`src/rtl/mem_port_arbiter.sv`:
```
// Arbitrates one single-port backing memory between the fetch (IF) and data (MEM) requesters.
// Holds the memory handshake per access, guards IF against starvation and aborts stuck accesses.
module mem_port_arbiter #(
   parameter int unsigned AW         = 32,
   parameter int unsigned DW         = 32,
   parameter int unsigned STARVE_MAX = 4,
   parameter int unsigned TIMEOUT    = 255
) (
   input  logic          clk_i,
   input  logic          rst_i,
   input  logic          if_req_i,
   input  logic [AW-1:0] if_addr_i,
   output logic [DW-1:0] if_data_o,
   output logic          if_ready_o,
   input  logic          dm_req_i,
   input  logic          dm_we_i,
   input  logic [AW-1:0] dm_addr_i,
   input  logic [DW-1:0] dm_wdata_i,
   output logic [DW-1:0] dm_rdata_o,
   output logic          dm_ready_o,
   output logic          mem_req_o,
   output logic          mem_we_o,
   output logic [AW-1:0] mem_addr_o,
   output logic [DW-1:0] mem_wdata_o,
   input  logic [DW-1:0] mem_rdata_i,
   input  logic          mem_ack_i,
   output logic          stall_o,
   output logic          err_o
);

   localparam int unsigned SW = 4;
   localparam int unsigned WW = 8;
   localparam logic [SW-1:0] STARVE_LIM = SW'(STARVE_MAX);
   localparam logic [WW-1:0] WD_LAST    = WW'(TIMEOUT - 1);

   typedef enum logic [1:0] {IDLE, IF_ACC, DM_ACC, RESP} state_t;

   state_t        state;
   logic [SW-1:0] starve_cnt;
   logic [WW-1:0] wd_cnt;
   logic          grant_dm_c;
   logic          grant_if_c;

   // DM has priority unless IF has been passed over STARVE_MAX times in a row
   assign grant_dm_c = dm_req_i & (~if_req_i | (starve_cnt < STARVE_LIM));
   assign grant_if_c = if_req_i & ~grant_dm_c;

   // Pipeline freezes while any requester still waits; drops in its ready cycle
   assign stall_o = (if_req_i & ~if_ready_o) | (dm_req_i & ~dm_ready_o);

   always_ff @(posedge clk_i or negedge rst_i) begin
      if (!rst_i) begin
         state       <= IDLE;
         starve_cnt  <= '0;
         wd_cnt      <= '0;
         mem_req_o   <= 1'b0;
         mem_we_o    <= 1'b0;
         mem_addr_o  <= '0;
         mem_wdata_o <= '0;
         if_data_o   <= '0;
         dm_rdata_o  <= '0;
         if_ready_o  <= 1'b0;
         dm_ready_o  <= 1'b0;
         err_o       <= 1'b0;
      end else begin
         if_ready_o <= 1'b0;
         dm_ready_o <= 1'b0;
         err_o      <= 1'b0;
         case (state)
            IDLE: begin
               if (grant_dm_c) begin
                  state       <= DM_ACC;
                  mem_req_o   <= 1'b1;
                  mem_we_o    <= dm_we_i;
                  mem_addr_o  <= dm_addr_i;
                  mem_wdata_o <= dm_wdata_i;
                  if (!if_req_i)
                     starve_cnt <= '0;
                  else if (starve_cnt < STARVE_LIM)
                     starve_cnt <= starve_cnt + SW'(1);
               end else if (grant_if_c) begin
                  state       <= IF_ACC;
                  mem_req_o   <= 1'b1;
                  mem_we_o    <= 1'b0;
                  mem_addr_o  <= if_addr_i;
                  mem_wdata_o <= '0;
                  starve_cnt  <= '0;
               end else begin
                  starve_cnt <= '0;
               end
            end
            IF_ACC, DM_ACC: begin
               if (mem_ack_i || (wd_cnt == WD_LAST)) begin
                  state     <= RESP;
                  mem_req_o <= 1'b0;
                  wd_cnt    <= '0;
                  err_o     <= ~mem_ack_i;
                  if (state == IF_ACC) begin
                     if_ready_o <= 1'b1;
                     if_data_o  <= mem_ack_i ? mem_rdata_i : '0;
                  end else begin
                     dm_ready_o <= 1'b1;
                     // A completed write keeps the last read data
                     if (!mem_ack_i)
                        dm_rdata_o <= '0;
                     else if (!mem_we_o)
                        dm_rdata_o <= mem_rdata_i;
                  end
               end else begin
                  wd_cnt <= wd_cnt + WW'(1);
               end
            end
            RESP: begin
               state <= IDLE;
            end
            default: begin
               state <= IDLE;
            end
         endcase
      end
   end

endmodule

```
`config.mk`:
```
export PLATFORM = asap7
export DESIGN_NAME = mem_port_arbiter
export DESIGN_NICKNAME = d
export VERILOG_FILES = /design/src/rtl/mem_port_arbiter.sv
export SDC_FILE = /design/constraint.sdc
export NUM_CORES = 1
export LEC_CHECK = 0
export ABC_AREA = 1
export BUFFER_PORTS_ARGS = -buffer_cell BUFx3_ASAP7_75t_R
export CAP_MARGIN = 30
export CORE_MARGIN = 2.5
export CORE_UTILIZATION = 46
export CORNER = TC
export CTS_BUF_LIST = BUFx4_ASAP7_75t_R BUFx8_ASAP7_75t_R BUFx16f_ASAP7_75t_R
export DETAILED_ROUTE_END_ITERATION = 10
export GPL_TIMING_DRIVEN = 0
export PLACE_DENSITY_LB_ADDON = 0.15
export SETUP_SLACK_MARGIN = 30.0
export SYNTH_ARGS = -nofsm -noshare
export SYNTH_HDL_FRONTEND = slang
export SYNTH_SLANG_ARGS = --single-unit
```
`constraint.sdc`:
```
# times in ps, capacitances in fF
create_clock -name clk_i -period 590 [get_ports clk_i]
set_input_delay 29.5 -clock clk_i [delete_from_list [all_inputs] [get_ports clk_i]]
set_output_delay 29.5 -clock clk_i [all_outputs]
set_load 2 [all_outputs]
```
==> impl_metrics.ini, run 1 <==
[route]
wl_m2_mm = 1.21
drt-wirelength-per-cell_um = 2.28
firstDrtPassIters = 5
drt_iter0_drc = 305
vias = 10600
m3_length_mm = 1.84
viasPerCell = 6.16
detail-route-antenna-nets = 0
wl_m4_um = 662
drt-total-wl_mm = 3.91
drc = 0

[synth]
yosys_warnings = 1
netlist.area_leader.share = 0.523
syn_inst = 726
synthSimpleGateAreaFrac = 0.178
synth.distinct_cells = 31
synth-compound-area-share = 0.201
synth.yosys.seq_area_share = 0.523
syn_area_um2 = 106
yosys.area.top_type = DFFASRHQNx1
synthAdderAreaFrac = 0
synth.area.top_cells = DFFASRHQNx1 (52%), NOR2x1 (6.3%), INVx1 (6.2%)
syn_area_per_cell_um2 = 0.146
synth_comb_area_leader = compound AO/OA/AOI/OAI gates
ys_ff_latch = 146
synthXorXnorAreaFrac = 0.00152

[clocking]
cts_buffers = 17
cts_tree = done
cts-htree-levels = 4
clock_sinks = 146
cts-root-buf = BUFx4
clock_latency_ps = 106
clk_pin_slew_ps = 15
clock_tree.buffer_depth = 2

[die]
initial_core_util = 0.471
rows = 55
ios = 268
die_w_um = 20.2
core_area_um2 = 225
design.die.area_um2 = 407
fp.dieH_um = 20.2

[finish]
post_route_cells_drive_above_1_share = 0.554
layout_commonest_cell = BUFx2
fin_cells = 1716
diodes = 0
final_cell_mix = BUFx2 (461), BUFx3 (270), INVx1 (149)
area.growth.synth_to_final_pct = 69.3
nNetsFinal = 1727
fillerInstances = 900

[worst_setup_path]
ff2ff_setup_slack_ps = 271
worst_ep_required_time_ps = 676
path_max_fanout = 10
end_kind = flop
start_kind = flop
critPathKind = reg -> reg
crit_arrival_ps = 405

[status]
outcome = finished, final reports clean

[placement]
dp.final_hpwl_mm = 2.27
port_buffers = 266
gp_congestion = 0.541
dp_cells = 1249

[global_route]
grt_max_degree = 59
grt_pass1_wl_mm = 4.82
grt_remaining_overflow = 0
grt_use_total = 0.0935
grt_pass1_vias = 8725

[sta]
rsz0062_at_grt = no
fin_crit_sh = 0.540
drv_slew = 0
setup_viol = 0
hold_viol = 0
min_period_ps = 319
setup_tns_ps = 0
relSlewSlack = 0.312
clock.fmax_mhz = 3140
fin_worst_skew_ps = 6.25
tightest_slew_ps = 220

[flow_run]
drv_cap = 0

[power]
powerDensity_nw_per_um2 = 10800
peakVddDrop_mv = 3.94
p_leak_nw = 137

[worst_hold_path]
hp-class = in -> reg
==> flip-flops by register name, summed over array words and instances (netlist names) <==
name and count:
dm_rdata_o 32, dm_ready_o 1, err_o 1, if_data_o 32, if_ready_o 1, mem_addr_o 32
mem_req_o 1, mem_wdata_o 32, mem_we_o 1, starve_cnt 3, state 2, wd_cnt 8
==> worst paths after layout <==
check,from,end,cells after the start
worst max register to register,state[1],mem_addr_o[14],8
min in group asynchronous,rst_i,if_data_o[18],6
worst max-delay path,state[1],mem_addr_o[14],8
worst min register to register,if_data_o[24],if_data_o[24],1
max in group asynchronous,rst_i,if_data_o[10],5
worst min-delay path,if_req_i,starve_cnt[0],5
==> routing by layer <==
| metal | track usage | vias up | share of wire |
|---|---|---|---|
| M1 | - | 3840 | - |
| M2 | 0.197 | 5563 | 0.31 |
| M3 | 0.172 | 1013 | 0.47 |
| M4 | 0.0584 | 157 | 0.17 |
| M5 | 0.0361 | 4 | 0.049 |
| M6 | 0 | 0 | 0.00026 |
| M7 | 0 | - | 0 |
==> synthesized netlist by cell type <==
master	n
NOR2x1	76
XOR2x2	1
BUFx6f	4
AND3x4	1
OA22x2	32
AND2x2	66
AND2x4	1
AOI211x1	1
OAI22x1	1
AOI21x1	36
BUFx2	26
NOR2x2	1
OAI21x1	36
INVx1	149
TIEHIx1	1
AND4x1	1
BUFx4f	3
INVx2	5
AO21x1	35
OA21x2	4
BUFx3	5
NAND3x1	1
NAND3x2	1
AND3x1	4
DFFASRHQNx1	146
AO22x1	34
NOR3x1	1
INVx3	1
OR3x1	1
NAND2x2	3
NAND2x1	49
==> metrics by stage <==
| step | worst slack [ps] | cell area, µm² | hold WS (ps) | total power [mW] | utilization |
|---|---|---|---|---|---|
| floorplan | 334 | 112 | 8.34 | 1.09 | - |
| global placement | 312 | 139 | 51.6 | 1.40 | 0.617 |
| detailed placement | 310 | 140 | 51.9 | 1.41 | 0.621 |
| CTS | 286 | 166 | -38.4 | 1.86 | 0.740 |
| global route | 267 | 179 | 1.87 | 1.99 | 0.798 |
| finish | 271 | 179 | 4.89 | 1.93 | 0.798 |
==> critical path, stage by stage, from the launching register on <==
cell and delay [ps]:
DFFASRHQNx1 77, NAND2x2 33, NOR2x1 37, INVx2 16
BUFx3 30, BUFx3 34, AO21x1 23, OA22x2 25
BUFx2 18
==> what timing repair did <==
| item | CTS | global route |
|---|---|---|
| resized for setup | 0 | 0 |
| hold endpoints to repair | 179 | 73 |
| hold buffers | 257 | 178 |
| setup buffers | 0 | 0 |
==> cells by family (layout without fill, tap and decap cells) <==
logic type / count (synthesis) / after routing
flip-flops: 146 / 146
XOR/XNOR: 1 / 1
AO/OA/AOI/OAI: 179 / 179
buffers and inverters: 193 / 928
other: 1 / 146
AND/OR/NAND/NOR: 206 / 206
==> power breakdown <==
| group | total [mW] | switching [mW] | internal, mW | leakage (nW) |
|---|---|---|---|---|
| logic | 0.997 | 0.507 | 0.490 | 102 |
| registers | 0.573 | 0.0715 | 0.501 | 25.4 |
| clock network | 0.363 | 0.153 | 0.210 | 10.3 |
| total | 1.93 | 0.732 | 1.20 | 137 |
==> cell type report <==
| cell class | instances | area (µm²) | area share |
|---|---|---|---|
| Tie cell | 146 | 6.39 | 0.0357 |
| Tap cell | 110 | 3.21 | 0.0179 |
| Inverter | 155 | 6.88 | 0.0384 |
| Clock buffer | 18 | 5.34 | 0.0298 |
| Timing Repair Buffer | 703 | 55.9 | 0.312 |
| Multi-Input combinational cell | 386 | 40.3 | 0.225 |
| Buffer | 38 | 3.27 | 0.0182 |
| Sequential cell | 146 | 55.3 | 0.309 |
| Clock inverter | 14 | 2.54 | 0.0142 |
Power figures use the tool's default switching activity.
==> inputs of run 2 (changes only) <==
ABC_AREA = 0   (was 1)
clock period = 280 ps   (was 590 ps; I/O delays follow)
==> run 2 against run 1 <==
Sequential share of layout area shrank 0.13 points. Combinational power grew 82%. Sequential cell count is the same. Synthesized cell count shrank 11%. Die area shrank 5.7%. Final area grew 0.41%. Critical path depth shrank 2. Utilization grew 6.7 points. Largest power group unchanged.
==> impl_metrics.ini, run 2 <==
[power]
p_seq_frac = 0.299
peakVddDrop_mv = 8.43
p_comb_frac = 0.493
finalPower_mw = 3.68
p_clk_frac = 0.208
p_leak_nw = 140
internal-power_mw = 2.31
powerDensity_nw_per_um2 = 20400
netSwitchingFraction = 0.371
p_switching_mw = 1.36

[synth]
post-synth-top-count-cell = DFFASRHQNx1
synth.yosys.seq_area_share = 0.566
syn_area_per_cell_um2 = 0.151
syn_area_um2 = 97.8
synth.area.top_cells = DFFASRHQNx1 (57%), AO32x1 (10%), INVx1 (6.4%)
yosys_warnings = 1
ys_top_cells_by_count = DFFASRHQNx1 (146), INVx1 (144), AO32x1 (87), BUFx2 (51), NAND2x1 (42)
yosys_most_used_dff = DFFASRHQNx1
syn_inst = 648
synthArstFlopShare = 1.00
yosys.area.top_type = DFFASRHQNx1
netlist.area_leader.share = 0.566
ys_ff_latch = 146
synth.distinct_cells = 26

[status]
outcome = finished, final reports clean

[worst_setup_path]
path_max_fanout = 5
start_kind = flop
critPathKind = reg -> reg
end_kind = flop
worst_ep_required_time_ps = 376
crit_arrival_ps = 375

[route]
drt-total-wl_mm = 4.30
detail-route-antenna-nets = 0
drt_iter0_drc = 364
drc = 0
vias = 11600
firstDrtPassIters = 4
wl_m2_mm = 1.13
drt-wirelength-per-cell_um = 2.47
m3_length_mm = 2.20
viasPerCell = 6.69
wl_m4_um = 619

[sta]
tightest_slew_ps = 223
drv_slew = 0
fin_worst_skew_ps = 6.77
fin_crit_sh = 0.997
min_period_ps = 279
hold_viol = 0
relSlewSlack = 0.304
rsz0062_at_grt = yes
clock.fmax_mhz = 3580
setup_viol = 0

[die]
initial_core_util = 0.470
core_area_um2 = 208
fp.dieH_um = 19.6
die_w_um = 19.6
design.die.area_um2 = 383
rows = 53
ios = 268

[placement]
port_buffers = 266
dp.final_hpwl_mm = 2.28
gp_congestion = 0.556
dp_cells = 1167

[global_route]
grt_max_degree = 59
grt_remaining_overflow = 0
grt_pass1_wl_mm = 5.05
grt_use_total = 0.103
grt_pass1_vias = 8945

[clocking]
clock_latency_ps = 106
clock_sinks = 146
clk_pin_slew_ps = 15
clock_tree.buffer_depth = 2
cts_buffers = 17
cts_tree = done
cts-root-buf = BUFx4
cts-htree-levels = 4

[finish]
fin_cells = 1740
nNetsFinal = 1755
diodes = 0
post_route_cells_drive_above_1_share = 0.597
final_cell_mix = BUFx2 (560), BUFx3 (282), DFFASRHQNx1 (146), TIEHIx1 (146), INVx1 (143)
layout_commonest_cell = BUFx2
area.growth.synth_to_final_pct = 83.9

[flow_run]
drv_cap = 0

[worst_hold_path]
hp-class = in -> reg
run 2: changes by cell type in the layout (fill, tap and decap cells not counted), moves of 32 or more:
cell,change
AND2x2,-61
AO22x1,-33
AO32x1,+87
AOI21x1,-36
BUFx2,+99
NOR2x1,-75
OA211x2,+32
run 2: critical path: stages (launching register included):
cell and delay [ps]:
DFFASRHQNx1 66, OR4x1 49, OR4x1 48, AO21x2 33
BUFx6f 22, BUFx6f 18, AO32x1 32
run 2: power by group through the flow:
stage               logic (mW)  registers (mW)  clock network (mW)
floorplan                0.962            1.09                   0
global placement          1.53            1.10                   0
detailed placement        1.54            1.10                   0
CTS                       1.67            1.09               0.764
global route              1.88            1.11               0.785
finish                    1.81            1.10               0.764
run 2: cells by family after synthesis:
logic type / synth area share
compound gates: 0.251
other cells: 0.000447
buf+inv: 0.104
xor+xnor: 0.00328
flops: 0.566
simple gates: 0.0753
run 2: through the flow:
step	setup slack [ps]	hold WS, ps	util	area (µm²)	setup TNS (ps)
4_1_cts	8.48	-52.6	0.763	159	0
5_1_grt	-2.75	0.693	0.865	180	-28.9
3_3_place_gp	-9.17	39.4	0.628	131	-465
3_5_place_dp	-9.67	39.6	0.632	131	-472
2_1_floorplan	11.5	-7.16	-	104	0
6_report	0.756	2.96	0.865	180	0
run 2: path summary, 6_finish.rpt:
kind / start / endpoint / slack (ps) / depth (start not counted)
max in group asynchronous: rst_i / dm_rdata_o[27] / 201 / 5
max reg2reg: wd_cnt[3] / if_data_o[29] / 0.8 / 6
min in group asynchronous: rst_i / mem_addr_o[16] / 5 / 6
max: wd_cnt[3] / if_data_o[29] / 0.8 / 6
min: if_addr_i[6] / mem_addr_o[6] / 3 / 6
min reg2reg: dm_rdata_o[23] / dm_rdata_o[23] / 56 / 1
run 2: what timing repair did:
item	4_1_cts	5_1_grt
cloned	1	2
endpoints found under the setup margin	140	137
hold endpoints to repair	251	83
resized for setup	30	9
hold buffers	244	279
setup buffers	11	4
pin swaps	6	5
run 2: area by class of cell:
cell class	instances	area (µm²)
Timing Repair Buffer	808	64.1
Sequential cell	146	55.3
Multi-Input combinational cell	305	32.5
Fill cell	717	28.0
Tie cell	146	6.39
Inverter	144	6.31
Clock buffer	18	5.41
Buffer	53	4.65
Tap cell	106	3.09
Clock inverter	14	2.08
run 2: routing by layer:
| layer | track usage | vias up | part of all wire |
|---|---|---|---|
| M5 | 0.0440 | 6 | 0.079 |
| M3 | 0.210 | 1297 | 0.51 |
| M4 | 0.0473 | 271 | 0.14 |
| M2 | 0.206 | 6015 | 0.26 |
| M1 | - | 4050 | - |
| M7 | 0 | - | 0 |
| M6 | 0 | 0 | 0.00047 |
==> inputs of run 3 (changes only) <==
CTS_CLUSTER_SIZE = 40   (was default)
RECOVER_POWER = 25   (was default)
==> run 3 against run 2 <==
Die area unchanged. Register-to-register slack about the same. Sequential power about the same. Clock skew decreased by 0.18 ps.
==> impl_metrics.ini, run 3 (synthesis results as in run 2) <==
[sta]
finalWorstSetupSlack_ps = 0.700
fin_crit_sh = 0.998
fin_worst_skew_ps = 6.60
tightest_slew_ps = 269
min_period_ps = 279
drv_slew = 0
relSlewSlack = 0.160
hold_viol = 0
rsz0062_at_grt = yes
setup_viol = 0
clock.fmax_mhz = 3580

[worst_setup_path]
crit_buf_inv = 2
critPathMaxStageDelay_ps = 66
worst_ep_required_time_ps = 376
crit_arrival_ps = 375
cp_top_family = simple AND/OR/NAND/NOR gates
start_kind = flop
critPathKind = reg -> reg
path_cells = OR4x1, OR4x1, AO21x2, BUFx6f, BUFx6f, AO32x1
path_max_fanout = 5
cp_slowest_cell = DFFASRHQNx1
end_kind = flop

[die]
fp.dieH_um = 19.6
ios = 268
rows = 53
initial_core_util = 0.470
core_area_um2 = 208
die_w_um = 19.6
design.die.area_um2 = 383

[placement]
dp_cells = 1167
port_buffers = 266
dp.final_hpwl_mm = 2.28
dp_slack_ps = -9.67
gp_congestion = 0.556

[clocking]
cts_buffers = 17
clk_pin_slew_ps = 15
clock_sinks = 146
cts_tree = done
cts-root-buf = BUFx4
clock_tree.buffer_depth = 2
clock_latency_ps = 106
cts-htree-levels = 4

[finish]
diodes = 0
post_route_cells_drive_above_1_share = 0.597
fin_cells = 1740
final_cell_mix = BUFx2 (562), BUFx3 (282), DFFASRHQNx1 (146), TIEHIx1 (146), INVx1 (143)
nNetsFinal = 1755
area.growth.synth_to_final_pct = 83.2
layout_commonest_cell = BUFx2

[power]
p_leak_nw = 139
finalPower_mw = 3.67
powerDensity_nw_per_um2 = 20500
peakVddDrop_mv = 8.43

[global_route]
grt_max_degree = 59
grt_pass1_wl_mm = 5.05
grt_remaining_overflow = 0
grt_pass1_vias = 8945
grt_use_total = 0.103

[route]
viasPerCell = 6.72
detail-route-antenna-nets = 0
firstDrtPassIters = 4
drc = 0
drt-total-wl_mm = 4.30
drt_iter0_drc = 368
drt-wirelength-per-cell_um = 2.47
vias = 11700

[worst_hold_path]
hp-class = in -> reg

[flow_run]
drv_cap = 0

[status]
outcome = finished, final reports clean
## run 3: cell count changes in the layout (fill, tap and decap cells not counted)
cell    previous run  this run
BUFx2            560       562
BUFx24             2         0
## run 3: where the power goes
group	switching, mW	total (mW)	internal, mW
clock	0.317	0.763	0.446
combinational	0.914	1.81	0.896
sequential	0.132	1.10	0.969
## run 3: cell type report
type / instances / area (µm²)
Timing Repair Buffer: 808 / 63.3
Sequential cell: 146 / 55.3
Multi-Input combinational cell: 305 / 32.5
Fill cell: 723 / 28.8
Tie cell: 146 / 6.39
Inverter: 144 / 6.31
Clock buffer: 18 / 5.41
Buffer: 53 / 4.65
Tap cell: 106 / 3.09
Clock inverter: 14 / 2.08
## run 3: final timing paths
path                                 from              to  slack [ps]  cells after the start
max                             wd_cnt[3]   if_data_o[29]         0.7                      6
max in group asynchronous           rst_i   dm_rdata_o[9]         157                      6
min in group asynchronous           rst_i   mem_addr_o[2]           8                      5
max reg2reg                     wd_cnt[3]   if_data_o[29]         0.7                      6
min                          if_addr_i[6]   mem_addr_o[6]           3                      6
min reg2reg                dm_rdata_o[23]  dm_rdata_o[23]          56                      1
## run 3: worst min-delay path: stages
cell	delay [ps]
BUFx2	15
BUFx2	18
BUFx3	16
BUFx2	17
AO21x1	20
OA21x2	23
## run 3: per-stage QoR
| stage | TNS, ps | instance area (µm²) | util | hold WS, ps |
|---|---|---|---|---|
| floorplan | 0 | 104 | - | -7.16 |
| finish | 0 | 179 | 0.862 | 3.32 |
| global route | -28.9 | 179 | 0.862 | 0.693 |
| global placement | -465 | 131 | 0.628 | 39.4 |
| CTS | 0 | 159 | 0.763 | -52.6 |
| detailed placement | -472 | 131 | 0.632 | 39.6 |
## run 3: layer usage
metal	track usage	wire length, µm	up-vias
M7	0	0	-
M6	0	0	0
M5	0.0440	339	4
M4	0.0473	626	270
M3	0.210	2210	1329
M2	0.206	1130	6032
M1	-	-	4050
## run 3: repair_timing
item | in CTS | in global routing
setup buffers | 11 | 4
gates resized for setup | 30 | 9
hold buffers | 244 | 279
gates cloned | 1 | 2
hold endpoints to repair | 251 | 83
pin swaps | 6 | 5
endpoints found under the setup margin | 140 | 137
